--- config.mk ---
export PLATFORM = asap7
export DESIGN_NAME = cam_capture_ctrl
export DESIGN_NICKNAME = d
export VERILOG_FILES = /design/src/rtl/cam_pkg.sv /design/src/rtl/cam_sync_edge.sv /design/src/rtl/cam_capture_ctrl.sv
export SDC_FILE = /design/constraint.sdc
export NUM_CORES = 1
export LEC_CHECK = 0
export BUFFER_PORTS_ARGS = -buffer_cell BUFx4_ASAP7_75t_R
export CAP_MARGIN = 30
export CORE_ASPECT_RATIO = 0.5
export CORE_UTILIZATION = 36
export CORNER = BC
export DETAILED_ROUTE_END_ITERATION = 6
export PLACE_DENSITY = 0.63
export SLEW_MARGIN = 20
export SYNTH_ARGS = -nofsm -noshare
export SYNTH_HDL_FRONTEND = slang
export SYNTH_SLANG_ARGS = --single-unit
--- constraint.sdc ---
# times in ps, capacitances in fF
create_clock -name clk -period 170 [get_ports clk]
set_input_delay 34 -clock clk [delete_from_list [all_inputs] [get_ports clk]]
set_output_delay 34 -clock clk [all_outputs]
set_load 2 [all_outputs]
--- src/rtl/cam_pkg.sv ---
// Shared types and defaults for the camera capture controller.
package cam_pkg;

    localparam int unsigned H_BYTES_DEF = 320;
    localparam int unsigned V_LINES_DEF = 120;
    localparam int unsigned ADDR_W      = 15;
    localparam int unsigned PIX_W       = 12;
    localparam int unsigned BYTE_CNT_W  = 9;
    localparam int unsigned LINE_CNT_W  = 7;

    typedef enum logic [2:0] {
        ST_IDLE,
        ST_ARM,
        ST_WAIT_VS,
        ST_CAPTURE,
        ST_DONE
    } cam_state_e;

    function automatic logic [BYTE_CNT_W-1:0] byte_inc(input logic [BYTE_CNT_W-1:0] v);
        return (v == '1) ? v : v + 1'b1;
    endfunction

    function automatic logic [LINE_CNT_W-1:0] line_inc(input logic [LINE_CNT_W-1:0] v);
        return (v == '1) ? v : v + 1'b1;
    endfunction

endpackage

--- src/rtl/cam_sync_edge.sv ---
// Two-flop synchronizer for one camera pin, with single-cycle rise/fall pulses
// derived from the synchronized level.
module cam_sync_edge (
    input  logic clk,
    input  logic rst_n,
    input  logic async_i,
    output logic sync_o,
    output logic rise_o,
    output logic fall_o
);

    logic meta_q, meta_d;
    logic sync_q, sync_d;
    logic prev_q, prev_d;

    always_comb begin
        meta_d = async_i;
        sync_d = meta_q;
        prev_d = sync_q;
    end

    always_ff @(posedge clk) begin
        if (!rst_n) begin
            meta_q <= 1'b0;
            sync_q <= 1'b0;
            prev_q <= 1'b0;
        end else begin
            meta_q <= meta_d;
            sync_q <= sync_d;
            prev_q <= prev_d;
        end
    end

    assign sync_o = sync_q;
    assign rise_o = sync_q & ~prev_q;
    assign fall_o = ~sync_q & prev_q;

endmodule

--- src/rtl/cam_capture_ctrl.sv ---
// Frame capture sequencer for a parallel camera bus.
// Define CAP_FRAME_CHECK_EN to build the sticky frame-geometry error flag.
module cam_capture_ctrl
    import cam_pkg::*;
#(
    parameter int unsigned H_BYTES = H_BYTES_DEF,
    parameter int unsigned V_LINES = V_LINES_DEF
) (
    input  logic                  clk,
    input  logic                  rst_n,
    input  logic                  CAM_PCLK,
    input  logic                  CAM_HREF,
    input  logic                  CAM_VSYNC,
    input  logic                  start,
    input  logic                  mode_cont,
    input  logic                  abort,
    output logic                  cap_en,
    output logic                  addr_clr,
    output logic                  busy,
    output logic                  frame_done,
    output logic [LINE_CNT_W-1:0] line_cnt,
    output logic                  err
);

    localparam logic [LINE_CNT_W-1:0] V_LINES_C = LINE_CNT_W'(V_LINES);

    logic pclk_rise, href_s, href_fall, vs_rise, vs_fall;
    logic [3:0] sync_unused;

    cam_sync_edge u_pclk_sync (
        .clk    (clk),
        .rst_n  (rst_n),
        .async_i(CAM_PCLK),
        .sync_o (sync_unused[0]),
        .rise_o (pclk_rise),
        .fall_o (sync_unused[1])
    );

    cam_sync_edge u_href_sync (
        .clk    (clk),
        .rst_n  (rst_n),
        .async_i(CAM_HREF),
        .sync_o (href_s),
        .rise_o (sync_unused[2]),
        .fall_o (href_fall)
    );

    cam_sync_edge u_vsync_sync (
        .clk    (clk),
        .rst_n  (rst_n),
        .async_i(CAM_VSYNC),
        .sync_o (sync_unused[3]),
        .rise_o (vs_rise),
        .fall_o (vs_fall)
    );

    cam_state_e              state_q, state_d;
    logic                    mode_q, mode_d;
    logic                    addr_clr_q, addr_clr_d;
    logic [BYTE_CNT_W-1:0]   byte_cnt_q, byte_cnt_d;
    logic [LINE_CNT_W-1:0]   line_cnt_q, line_cnt_d;
    logic                    start_ok;

    // abort outranks start, so a simultaneous request never leaves IDLE
    assign start_ok = start && !abort && (state_q == ST_IDLE);

    always_comb begin
        state_d    = state_q;
        mode_d     = mode_q;
        addr_clr_d = 1'b0;
        byte_cnt_d = byte_cnt_q;
        line_cnt_d = line_cnt_q;

        case (state_q)
            ST_IDLE: begin
                if (start_ok) begin
                    state_d = ST_ARM;
                    mode_d  = mode_cont;
                end
            end
            ST_ARM: begin
                if (vs_rise) state_d = ST_WAIT_VS;
            end
            ST_WAIT_VS: begin
                if (vs_fall) begin
                    state_d    = ST_CAPTURE;
                    addr_clr_d = 1'b1;
                    byte_cnt_d = '0;
                    line_cnt_d = '0;
                end
            end
            ST_CAPTURE: begin
                if (pclk_rise && href_s) byte_cnt_d = byte_inc(byte_cnt_q);
                if (href_fall) begin
                    line_cnt_d = line_inc(line_cnt_q);
                    byte_cnt_d = '0;
                end
                if (vs_rise || (line_cnt_q >= V_LINES_C)) state_d = ST_DONE;
            end
            ST_DONE: begin
                state_d = mode_q ? ST_WAIT_VS : ST_IDLE;
            end
            default: state_d = ST_IDLE;
        endcase

        if (abort) begin
            state_d    = ST_IDLE;
            addr_clr_d = 1'b0;
        end
    end

    always_ff @(posedge clk) begin
        if (!rst_n) begin
            state_q    <= ST_IDLE;
            mode_q     <= 1'b0;
            addr_clr_q <= 1'b0;
            byte_cnt_q <= '0;
            line_cnt_q <= '0;
        end else begin
            state_q    <= state_d;
            mode_q     <= mode_d;
            addr_clr_q <= addr_clr_d;
            byte_cnt_q <= byte_cnt_d;
            line_cnt_q <= line_cnt_d;
        end
    end

    assign cap_en     = (state_q == ST_CAPTURE);
    assign busy       = (state_q != ST_IDLE);
    assign frame_done = (state_q == ST_DONE);
    assign addr_clr   = addr_clr_q;
    assign line_cnt   = line_cnt_q;

`ifdef CAP_FRAME_CHECK_EN
    localparam logic [BYTE_CNT_W-1:0] H_BYTES_C = BYTE_CNT_W'(H_BYTES);

    logic err_q, err_d;

    always_comb begin
        err_d = err_q;
        if (start_ok) err_d = 1'b0;
        if (state_q == ST_CAPTURE) begin
            if (href_fall && (byte_cnt_q != H_BYTES_C)) err_d = 1'b1;
            // a frame cut short by VSYNC is the only way to end with a wrong line count
            if (vs_rise && (line_cnt_q != V_LINES_C)) err_d = 1'b1;
        end
    end

    always_ff @(posedge clk) begin
        if (!rst_n) err_q <= 1'b0;
        else        err_q <= err_d;
    end

    assign err = err_q;
`else
    localparam int unsigned h_bytes_unused = H_BYTES;

    assign err = 1'b0;
`endif

endmodule

* Yosys cells after proc, flatten, opt, wreduce, memory -nomap -nowiden
Cells that the tools add are included.
W data, S select, Z words.
** Operators by class
- $lt $le $gt $ge :: 1
- Add/subtract/negate cells :: 1
- Bitwise gates (word level) :: 8
- Multiplexer cells :: 11
- Eq/ne operators :: 11
- Reduce and logical (&&, ||, !) cells :: 12
** Operator list (number)
- $mux W7 :: 3
- $pmux W3 S5 :: 1
- $pmux W7 S2 :: 1
- $mux W3 :: 4
- $reduce_and A4 Y1 :: 2
- $add A7 B1 Y7 const B :: 1
- $eq A7 B7 Y1 const B :: 1
- $ge A7 B7 Y1 const B :: 1
- $eq A3 B2 Y1 const B :: 2
- $ne A2 B1 Y1 const B :: 3
- $ne A2 B2 Y1 const B :: 3
- $not A1 Y1 :: 5
- $and A1 B1 Y1 :: 3
- $eq A3 B1 Y1 const B :: 1
- $eq A3 B3 Y1 const B :: 1
- $logic_not A3 Y1 :: 1
- $reduce_bool A3 Y1 :: 1
- $reduce_or A3 Y1 :: 1
- $logic_and A1 B1 Y1 :: 2
- $mux W2 :: 1
- $reduce_and A2 Y1 :: 1
- $reduce_bool A2 Y1 :: 1
- $reduce_or A2 Y1 :: 1
- $logic_not A1 Y1 :: 1
- 2 further kinds :: 2
** Storage, ports and cells
- Input bits :: 8
- Logic and storage cells :: 54
- Bits in registers :: 18
- Output and inout port bits :: 12

* Logic depth before layout (Yosys ltp)
Gate-level depths: netlist of run 1.
- Depth after elaboration :: 5
- Mapped depth :: 5
- Gate-level depth less buffers :: 4

* Modules after synthesis
A second synthesis of run 1 with hierarchy kept.
** Unflattened totals
- Cell total of the unflattened synthesis :: 115
- Area total of the unflattened synthesis :: 13.778 µm²
** By module, submodules not included
- cam_capture_ctrl :: area an instance 10.658 µm², sequential area each 3.499 µm², instances 1, cells an instance 95
- cam_sync_edge :: area an instance 1.560 µm², sequential area each 0.875 µm², instances 2, cells an instance 10

* Worst setup path before layout of run 1
Ideal clock, no wire load.
- Path type :: register -> register
- Start :: register line_cnt_q[0], in the netlist line_cnt[0]
- End :: register line_cnt_q[1], in the netlist line_cnt[1]
- Arrival time :: 148.4 ps
- Stages on the path, launching flop included :: 5
- Library setup time :: 15.1 ps
- Required time :: 154.9 ps
- Period minus slack after synthesis :: 163.6 ps
- Setup slack :: 6.4 ps
- Cell sequence :: DFFHQNx1 OR4x1 NOR2x1 OA211x2 OA31x2
** Between the ends
- Word-level cells in the longest chain between the ends :: 4
** Ends and longest elaborated chain
- start: declaration :: line cam_capture_ctrl.sv:61 : logic [LINE_CNT_W-1:0] line_cnt_q, line_cnt_d;
- start signal: assignment :: line cam_capture_ctrl.sv:124 : line_cnt_q <= line_cnt_d;
- $add A7 B1 Y7 :: line cam_pkg.sv:24 : return (v == '1) ? v : v + 1'b1;
- $mux W7 :: line cam_pkg.sv:24
- $mux W7 :: line cam_capture_ctrl.sv:94 : if (href_fall) begin
- $pmux W7 S2 :: line cam_capture_ctrl.sv:74 : case (state_q)
Parallel ways exist; a longest one is shown, timed or not. The select of a mux whose other input is x is not followed.
A chain may end at the register's enable or synchronous reset.

* Worst setup path after layout of run 1
- Start :: register state_q[1]
- End :: output busy
** Between the ends
- Word-level cells in the longest chain between the ends :: 1
** Ends and longest elaborated chain
- start: declaration :: line cam_capture_ctrl.sv:57 : cam_state_e state_q, state_d;
- start signal: assignment :: line cam_capture_ctrl.sv:120 : state_q <= state_d;
- $reduce_bool A3 Y1 :: line cam_capture_ctrl.sv:129 : assign busy = (state_q != ST_IDLE);
- end: declaration :: line cam_capture_ctrl.sv:19 : output logic busy,
Every way passes these cells.

==> results of run 1 <==
==> critical path: stages, from the launching register on <==
cell,delay (ps)
DFFHQNx2_ASAP7_75t_R,53
BUFx6f_ASAP7_75t_R,19
INVx4_ASAP7_75t_R,6
OR2x2_ASAP7_75t_R,15
BUFx6f_ASAP7_75t_R,12
==> metrics by stage <==
stage          setup TNS [ps]  worst slack [ps]  power (mW)  hold slack [ps]
5_1_grt                 -41.0             -8.61       0.285             13.2
3_5_place_dp                0             0.855       0.191             33.3
2_1_floorplan               0              6.42       0.185             32.6
3_3_place_gp                0              2.13       0.191             33.3
4_1_cts                 -13.3             -5.06       0.278             14.8
6_report                -14.4             -4.91       0.278             15.0
==> flip-flops by register name (all words and copies together), names as in the netlist <==
| signal | count |
|---|---|
| u_vsync_sync.prev_q | 1 |
| u_href_sync.sync_o | 1 |
| u_vsync_sync.meta_q | 1 |
| state_q | 3 |
| line_cnt | 7 |
| u_href_sync.meta_q | 1 |
| mode_q | 1 |
| u_href_sync.prev_q | 1 |
| u_vsync_sync.sync_o | 1 |
| addr_clr | 1 |
==> timing repair <==
item	4_1_cts	5_1_grt
pin swaps	4	1
endpoints found under the setup margin	3	11
resized for setup	14	1
setup buffers	6	2
==> power by group <==
group          leakage, nW  switching (mW)  internal (mW)
registers             3.08         0.00164          0.161
logic                 11.1          0.0108         0.0127
clock network        0.217          0.0538         0.0381
total                 14.4          0.0662          0.212
==> area by class of cell <==
type,instances,area [um2],area share
repair buffers,33,3.41,0.178
tie cells,1,0.0437,0.00228
multi-input cells,70,8.16,0.426
well taps,32,0.933,0.0487
clock buffers,4,0.335,0.0175
flip-flops and latches,18,5.29,0.276
inverters,21,0.977,0.0510
==> kinds of logic after synthesis <==
| kind of cell | Yosys count | synth area share |
|---|---|---|
| AOI/OAI and AO/OA | 27 | 0.249 |
| buffers and inverters | 26 | 0.103 |
| DFF | 18 | 0.356 |
| other | 1 | 0.00297 |
| xor gates and xnor gates | 1 | 0.0109 |
| and+or+nand+nor | 42 | 0.278 |
==> worst max path at each step <==
stage | endpoint | slack [ps] | startpoint
floorplan | line_cnt[1] | 6 | line_cnt[0]
global placement | state_q[2] | 2 | state_q[1]
detailed placement | state_q[2] | 0.9 | state_q[1]
CTS | busy | -5 | state_q[1]
global route | busy | -9 | state_q[1]
finish | busy | -5 | state_q[1]
==> routing by layer <==
| layer | vias to the layer above | global-route usage | wire (um) |
|---|---|---|---|
| M7 | - | 0 | 0 |
| M6 | 0 | 0 | 0 |
| M5 | 0 | 0.0134 | 8 |
| M4 | 15 | 0.0212 | 22 |
| M3 | 65 | 0.103 | 134 |
| M2 | 616 | 0.118 | 132 |
| M1 | 468 | - | - |
==> Yosys cell counts (all sizes together) <==
library cell	number
OAI21	2
OA211	13
OA31	4
XOR2	1
NAND2	2
AND4	5
OA21	3
OR5	2
BUF	5
OR3	3
TIELO	1
AO31	1
AND2	8
AND3	10
OR4	2
AND5	3
OR2	2
NOR2	5
INV	21
DFFHQN	18
AO211	1
AO21	3
==> summary.txt, run 1 <==
Yosys
  • Cell taking the most area after synthesis: DFFHQNx1_ASAP7_75t_R
  • YS warnings: 1
  • Syn Area/Cell: 0.128 um2
  • Sequential element share of the synthesized area: 0.356
  • Number of unique standard cell types used by synthesis: 29
  • Netlist Area Pre-Place: 14.7 um2
  • Net count after synthesis: 123
  • Count of state elements after synthesis: 18
  • Gate Count Post-Synth: 115
  • Leading cell types by total area after synthesis: DFFHQNx1_ASAP7_75t_R 36%, OA211x2_ASAP7_75t_R 10%, INVx1_ASAP7_75t_R 5.9%, OA31x2_ASAP7_75t_R 5.9%, AND3x1_ASAP7_75t_R 5.3%
  • Yosys top cell area share: 0.356

Job
  • # Max-Cap Violations: 0

CTS
  • Total CTS buffers: 3
  • Clock H-tree levels: 1
  • Clk sink count: 18
  • Clock transition at path regs: 24 ps
  • Clk Tree Root Cell: BUFx2_ASAP7_75t_R
  • Clock tree buffer depth: 2
  • Post-cts hold buffer count: 0
  • CTS tree: built
  • Later-pin clock latency in the skew report: 34 ps

Setup path
  • Critical path data required time: 136 ps
  • Data arrival, critical path: 141 ps
  • Terminus of the critical flop-to-flop path: state_q[2]
  • Depth of the worst register-to-register path: 5
  • CP Launch Type: register
  • Slack of the worst reg-to-reg path: -3 ps
  • Crit Reg-Reg Startpoint: state_q[1]
  • Crit path kind: reg2out
  • Peak fanout along the critical path: 4
  • Endpoint kind of the worst setup timing path: output port

Final layout
  • Number of non-filler instances in the completed layout: 179
  • Final design utilization: 0.492
  • Fraction of layout instances using a drive strength above 1: 0.565
  • Synth-to-Final Area Change: 30.1%
  • Commonest cells after routing, fill and taps aside: 19 x INVx1_ASAP7_75t_R, 15 x DFFHQNx1_ASAP7_75t_R, 14 x BUFx4_ASAP7_75t_R
  • Number of diodes added for antenna fixing: 0
  • # fillers: 200
  • Final Instance Area: 19.2 um2
  • Most common cell after layout, fill and taps aside: INVx1_ASAP7_75t_R
  • Net total in the final layout: 156

Die
  • Die span in y: 6.52 um
  • Core Footprint: 39.0 um2
  • Row cnt: 16
  • Initial core utilization: 0.378
  • Number of primary I/O pins: 20
  • Die outline width: 11.0 um
  • Die area: 72.0 um2

Timing
  • Achievable frequency: 5720 MHz
  • Final WS setup: -4.91 ps
  • Worst rel slew slack: 0.877
  • Setup violation total in the final timing report: 5
  • Number of hold-slack violations in the final timing report: 0
  • Worst Clk Skew: 2.41 ps
  • Crit path time final: 175 ps
  • Slew at the pin closest to its max-slew limit: 39.3 ps
  • Final Cycle Share: 1.03
  • Number of max-slew violations in the final report: 0
  • RSZ-0062 raised after global routing: yes

Detailed routing
  • Number of detailed-routing iterations run before antenna repair: 2
  • Detailed Route Iter0 Violations: 30
  • Detail Route Antenna Nets: 0
  • DRC viols: 0
  • Routed wire length: 298 um
  • Detailed-route via count: 1,164
  • Routed len/inst: 1.66 um
  • Via density per instance: 6.50

Worst hold path
  • Worst Hold Class: in2reg
  • End point of the worst hold path: u_vsync_sync.meta_q
  • Hold Crit Start: CAM_VSYNC
  • Count of cells along the worst hold path: 2

Outcome
  • Violated checks: negative setup slack
  • Status: complete, but fails checks

Global routing
  • Pin count of the biggest net entering global routing: 17
  • Via count of the first global-routing pass: 1,095
  • Wire length of the first global-routing pass: 482 um
  • Global route overflow: 0
  • Overall track demand over capacity in global routing: 0.0526

Power and ir drop
  • Total power density per cell area: 14,500 nW/um2
  • Pleak: 14.4 nW
  • Peak supply drop: 0.00406 V

Placement
  • Final weighted congestion in routability-driven placement: 0.513
  • Cell area reported after detailed placement: 17.6 um2
  • Detailed Place HPWL: 208 um
  • Cell total after placement: 168
  • Count of buffers from port buffering: 17
(Power assumes the default switching activity.)
==> run 2, diff against run 1 <==
--- a/config.mk
+++ b/config.mk
@@ -12,6 +12,7 @@
 export CORNER = BC
 export DETAILED_ROUTE_END_ITERATION = 6
 export PLACE_DENSITY = 0.63
+export REMOVE_ABC_BUFFERS = 1
 export SLEW_MARGIN = 20
 export SYNTH_ARGS = -nofsm -noshare
 export SYNTH_HDL_FRONTEND = slang
==> run 2 against run 1 <==
Against the previous run:
- the flow still finishes with violations (negative setup slack)
- critical path depth fell by 1
- utilization decreased by 0.94 points
- fmax fell by 0.62%
- sequential power about the same
- sequential share of layout area rose by 0.46 points
- flip-flop and latch count unchanged
- worst setup slack worse by 1.1 ps
- first-iteration DRC count is 40% lower
- cell count is 0.56% lower
- die area did not move
- routed wire length shrank 1.3%
- clock skew rose by 0.29 ps
==> summary.txt, run 2 (synthesized netlist as in run 1, its figures left out) <==
Outcome
  • Status: complete, but fails checks
  • Violated checks: negative setup slack

Placement
  • Final weighted congestion in routability-driven placement: 0.487
  • Pre-CTS setup slack: 2.40 ps
  • Detailed Place HPWL: 205 um
  • Count of buffers from port buffering: 17

Timing
  • Final Cycle Share: 1.04
  • Number of max-slew violations in the final report: 0
  • Worst Clk Skew: 2.70 ps
  • Slew at the pin closest to its max-slew limit: 41.6 ps
  • Final WS setup: -6.00 ps
  • Number of hold-slack violations in the final timing report: 0
  • Achievable frequency: 5680 MHz
  • Worst rel slew slack: 0.870
  • RSZ-0062 raised after global routing: yes
  • Crit path time final: 176 ps
  • Setup violation total in the final timing report: 3

CTS
  • Clk sink count: 18
  • Clk Tree Root Cell: BUFx2_ASAP7_75t_R
  • Later-pin clock latency in the skew report: 34 ps
  • Clock H-tree levels: 1
  • CTS tree: built
  • Clock transition at path regs: 25 ps
  • Total CTS buffers: 3
  • Clock tree buffer depth: 2

Global routing
  • Via count of the first global-routing pass: 1,079
  • Pin count of the biggest net entering global routing: 17
  • Global route overflow: 0
  • Overall track demand over capacity in global routing: 0.0506
  • Wire length of the first global-routing pass: 462 um

Detailed routing
  • DRC viols: 0
  • Detail Route Antenna Nets: 0
  • Number of detailed-routing iterations run before antenna repair: 3
  • Via density per instance: 6.26
  • Detailed Route Iter0 Violations: 18
  • Routed len/inst: 1.65 um
  • Routed wire length: 294 um
  • Detailed-route via count: 1,115

Die
  • Die area: 72.0 um2
  • Initial core utilization: 0.378
  • Die span in y: 6.52 um
  • Core Footprint: 39.0 um2
  • Number of primary I/O pins: 20
  • Row cnt: 16
  • Die outline width: 11.0 um

Final layout
  • Fraction of layout instances using a drive strength above 1: 0.534
  • Number of diodes added for antenna fixing: 0
  • Max reg flops: 7
  • Commonest cells after routing, fill and taps aside: 19 x INVx1_ASAP7_75t_R, 16 x DFFHQNx1_ASAP7_75t_R, 14 x BUFx4_ASAP7_75t_R
  • Net total in the final layout: 155
  • Synth-to-Final Area Change: 27.6%
  • Most common cell after layout, fill and taps aside: INVx1_ASAP7_75t_R
  • Final design utilization: 0.482

Setup path
  • Crit path kind: reg2out
  • Delay of the slowest cell on the worst path: 56 ps
  • Critical path data required time: 136 ps
  • CP Launch Type: register
  • Worst path cell trace: BUFx3, AND3x1, BUFx4f
  • Data arrival, critical path: 142 ps
  • Endpoint kind of the worst setup timing path: output port
  • Worst path slowest cell: DFFHQNx2_ASAP7_75t_R
  • Peak fanout along the critical path: 5

Job
  • # Max-Cap Violations: 0

Worst hold path
  • Worst Hold Class: in2reg

Power and ir drop
  • Total power density per cell area: 14,800 nW/um2
  • Pleak: 13.9 nW
  • Peak supply drop: 0.00394 V
## run 2: changes by cell type in the layout (fill, tap and decap cells not counted), sizes merged
cell | previous run | this run
BUF | 37 | 35
OR4 | 2 | 3
## run 2: repair_timing
action                                  4_1_cts  5_1_grt
resized for setup                             8        3
cloned                                        0        1
setup buffers                                 4        1
hold endpoints to repair                      0        0
pin swaps                                     3        6
hold buffers                                  0        0
endpoints found under the setup margin        3       11
## run 2: worst paths after layout
path / from / endpoint / slack [ps] / cells after the start
setup / recovery: state_q[0] / frame_done / -6 / 3
hold / removal: CAM_HREF / u_href_sync.meta_q / 15 / 2
setup reg to reg: state_q[1] / state_q[2] / -2 / 6
hold reg to reg: u_vsync_sync.meta_q / u_vsync_sync.sync_o / 32 / 1
## run 2: cell type report
| type | instances | area [um2] |
|---|---|---|
| Fill cell | 215 | 20.2 |
| Inverter | 21 | 0.948 |
| Tap cell | 32 | 0.933 |
| Clock buffer | 4 | 0.335 |
| Sequential cell | 18 | 5.28 |
| Tie cell | 1 | 0.0437 |
| Multi-Input combinational cell | 71 | 8.08 |
| Timing Repair Buffer | 31 | 3.18 |
## run 2: worst max-delay path, delay by kind of cell, from the launching register on
family / cells / cell delay [ps]
buf+inv: 2 / 32
simple gates: 1 / 19
flops: 1 / 56
## run 2: metrics by stage
| step | instances | power [mW] | area, um2 | hold WS (ps) | setup TNS (ps) |
|---|---|---|---|---|---|
| 3_3_place_gp | 168 | 0.192 | 17.7 | 32.9 | 0 |
| 2_1_floorplan | 110 | 0.182 | 14.1 | 32.6 | -0.107 |
| 4_1_cts | 176 | 0.279 | 18.5 | 14.5 | -11.1 |
| 6_report | 178 | 0.279 | 18.8 | 14.7 | -11.2 |
| 5_1_grt | 178 | 0.285 | 18.8 | 13.3 | -25.0 |
| 3_5_place_dp | 168 | 0.192 | 17.7 | 33.0 | 0 |
## run 2: power breakdown
group          internal, mW  switching [mW]  leakage (nW)
Combinational        0.0129          0.0104          10.6
Sequential            0.161         0.00214          3.04
Clock                0.0381          0.0536         0.217
Total                 0.212          0.0662          13.9
## run 2: layer usage
layer | wire length (um) | global-route usage
M2 | 127 | 0.109
M3 | 128 | 0.0960
M7 | 0 | 0
M4 | 23 | 0.0201
M5 | 14 | 0.0226
M6 | 0 | 0
==> run 3, diff against run 2 <==
--- a/config.mk
+++ b/config.mk
@@ -8,6 +8,7 @@
 export BUFFER_PORTS_ARGS = -buffer_cell BUFx4_ASAP7_75t_R
 export CAP_MARGIN = 30
 export CORE_ASPECT_RATIO = 0.5
+export CORE_MARGIN = 1.2
 export CORE_UTILIZATION = 36
 export CORNER = BC
 export DETAILED_ROUTE_END_ITERATION = 6
==> run 3 against run 2 <==
Against the previous run:
- largest power group unchanged
- via count is 3.5% higher
- non-clock buffer count is 2 lower
- count of clock-buffer cells in the layout stayed put
- routed wire length is 1.7% lower
- first-iteration DRC count is 33% lower
- critical endpoint unchanged
- the flow still finishes with violations (negative setup slack)
==> summary.txt, run 3 (synthesized netlist as in run 1, its figures left out) <==
CTS
  • Post-cts hold buffer count: 0
  • Later-pin clock latency in the skew report: 34 ps
  • Clock transition at path regs: 24 ps
  • CTS tree: built
  • Clk sink count: 18
  • Clk Tree Root Cell: BUFx2_ASAP7_75t_R
  • Total CTS buffers: 3
  • Clock tree buffer depth: 2
  • Clock H-tree levels: 1

Detailed routing
  • M3 routed wirelength: 133 um
  • Via density per instance: 6.59
  • Number of detailed-routing iterations run before antenna repair: 2
  • Routed len/inst: 1.65 um
  • M2 routed wirelength after detailed routing: 115 um
  • Detailed-route via count: 1,154
  • DRC viols: 0
  • Detailed Route Iter0 Violations: 12
  • Routed wire length: 289 um
  • M4 wire length: 27 um
  • Detail Route Antenna Nets: 0

Global routing
  • M2 usage: 0.0943
  • Wire length of the first global-routing pass: 461 um
  • Pin count of the biggest net entering global routing: 17
  • GR Util M3: 0.0852
  • M4 routing resource usage after global routing: 0.0204
  • Layer with the highest usage: M2
  • Overall track demand over capacity in global routing: 0.0449
  • Via count of the first global-routing pass: 1,049
  • Global route overflow: 0

Final layout
  • Number of diodes added for antenna fixing: 0
  • Synth-to-Final Area Change: 25.7%
  • Net total in the final layout: 152
  • Max reg flops: 7
  • Fraction of layout instances using a drive strength above 1: 0.531
  • Final Instance Area: 18.5 um2
  • Multi-input gate area: 7.98 um2
  • Commonest cells after routing, fill and taps aside: 19 x INVx1_ASAP7_75t_R, 16 x DFFHQNx1_ASAP7_75t_R, 14 x BUFx4_ASAP7_75t_R
  • # fillers: 201
  • Sequential cell area: 5.28 um2
  • Most common cell after layout, fill and taps aside: INVx1_ASAP7_75t_R

Power and ir drop
  • Reported net switching power: 65.9 uW
  • Pleak: 13.6 nW
  • Total power density per cell area: 15,000 nW/um2
  • Fraction of power spent switching nets: 0.237
  • Relative contribution of sequential cells to total power: 0.588
  • Clock network fraction of design power: 0.331
  • Logic gate share of total power: 0.081
  • Peak supply drop: 0.00285 V
  • P_int: 212 uW

Timing
  • Setup violation total in the final timing report: 8
  • RSZ-0062 raised after global routing: yes
  • Final WS setup: -5.59 ps
  • Slew at the pin closest to its max-slew limit: 40.6 ps
  • Worst Clk Skew: 2.21 ps
  • Achievable frequency: 5690 MHz
  • Number of hold-slack violations in the final timing report: 0
  • Worst rel slew slack: 0.873
  • Final Cycle Share: 1.03
  • Number of max-slew violations in the final report: 0
  • Crit path time final: 176 ps
  • Final-layout setup total negative slack: -27.2 ps

Die
  • Number of primary I/O pins: 20
  • Die outline width: 11.4 um
  • Row cnt: 16
  • Die span in y: 6.92 um
  • Initial core utilization: 0.380
  • Die area: 79.2 um2
  • Core Footprint: 38.7 um2

Setup path
  • Worst path cell trace: BUFx3, AND3x1, BUFx4f
  • Peak fanout along the critical path: 4
  • Endpoint kind of the worst setup timing path: output port
  • Crit path kind: reg2out
  • Critical path data required time: 136 ps
  • CP Launch Type: register
  • Worst path slowest cell: DFFHQNx2_ASAP7_75t_R
  • Delay of the slowest cell on the worst path: 55 ps
  • Data arrival, critical path: 142 ps

Placement
  • Cell area reported after detailed placement: 17.6 um2
  • Detailed Place HPWL: 211 um
  • Count of buffers from port buffering: 17
  • Final weighted congestion in routability-driven placement: 0.541

Worst hold path
  • Worst Hold Class: in2reg

Job
  • # Max-Cap Violations: 0

Outcome
  • Status: complete, but fails checks
  • Violated checks: negative setup slack
## run 3: cell count changes in the layout (fill, tap and decap cells not counted)
cell,delta
BUFx3_ASAP7_75t_R,-2
OR4x1_ASAP7_75t_R,-1
## run 3: cell type report
cell class | instances | area share
tie | 1 | 0.00236
multi-input combinational | 70 | 0.431
tap | 32 | 0.0504
sequential | 18 | 0.285
timing repair buffer | 29 | 0.162
inverter | 21 | 0.0512
clock buffer | 4 | 0.0181
## run 3: path summary, 6_finish.rpt
path                       startpoint             endpoint  slack (ps)  cells after the start
setup / recovery           state_q[0]           frame_done          -6                      3
hold / removal               CAM_HREF   u_href_sync.meta_q          15                      2
setup reg to reg           state_q[0]          line_cnt[3]          -4                      4
hold reg to reg   u_vsync_sync.meta_q  u_vsync_sync.sync_o          32                      1
## run 3: timing repair
action | in CTS | in global routing
resized for setup | 8 | 1
setup buffers | 4 | 0
pin swaps | 3 | 0
endpoints found under the setup margin | 3 | 9
## run 3: power by group through the flow
stage / Clock, mW / Combinational (mW) / Sequential [mW]
after CTS: 0.0929 / 0.0225 / 0.163
after floorplan: 0 / 0.0121 / 0.170
after global placement: 0 / 0.0215 / 0.170
after global routing: 0.0968 / 0.0237 / 0.164
final: 0.0919 / 0.0225 / 0.163
after detailed placement: 0 / 0.0215 / 0.170
## run 3: worst max-delay path: cells and delay by family (launching register included)
kind / cells / cell delay [ps]
buf+inv: 2 / 32
flops: 1 / 55
simple gates: 1 / 19
## run 3: per-layer routing
layer | up-vias | part of all wire
M6 | 0 | 0
M4 | 14 | 0.093
M1 | 460 | -
M3 | 62 | 0.46
M5 | 0 | 0.048
M7 | - | 0
M2 | 618 | 0.40
## run 3: per-stage QoR
step	worst slack, ps	std cells	utilization	total power, mW	hold slack (ps)
2_1_floorplan	-0.107	110	-	0.182	32.6
3_3_place_gp	2.31	167	0.454	0.191	33.0
3_5_place_dp	2.15	167	0.454	0.191	33.1
4_1_cts	-5.85	175	0.477	0.279	14.6
5_1_grt	-8.67	175	0.478	0.284	13.4
6_report	-5.59	175	0.478	0.278	14.8
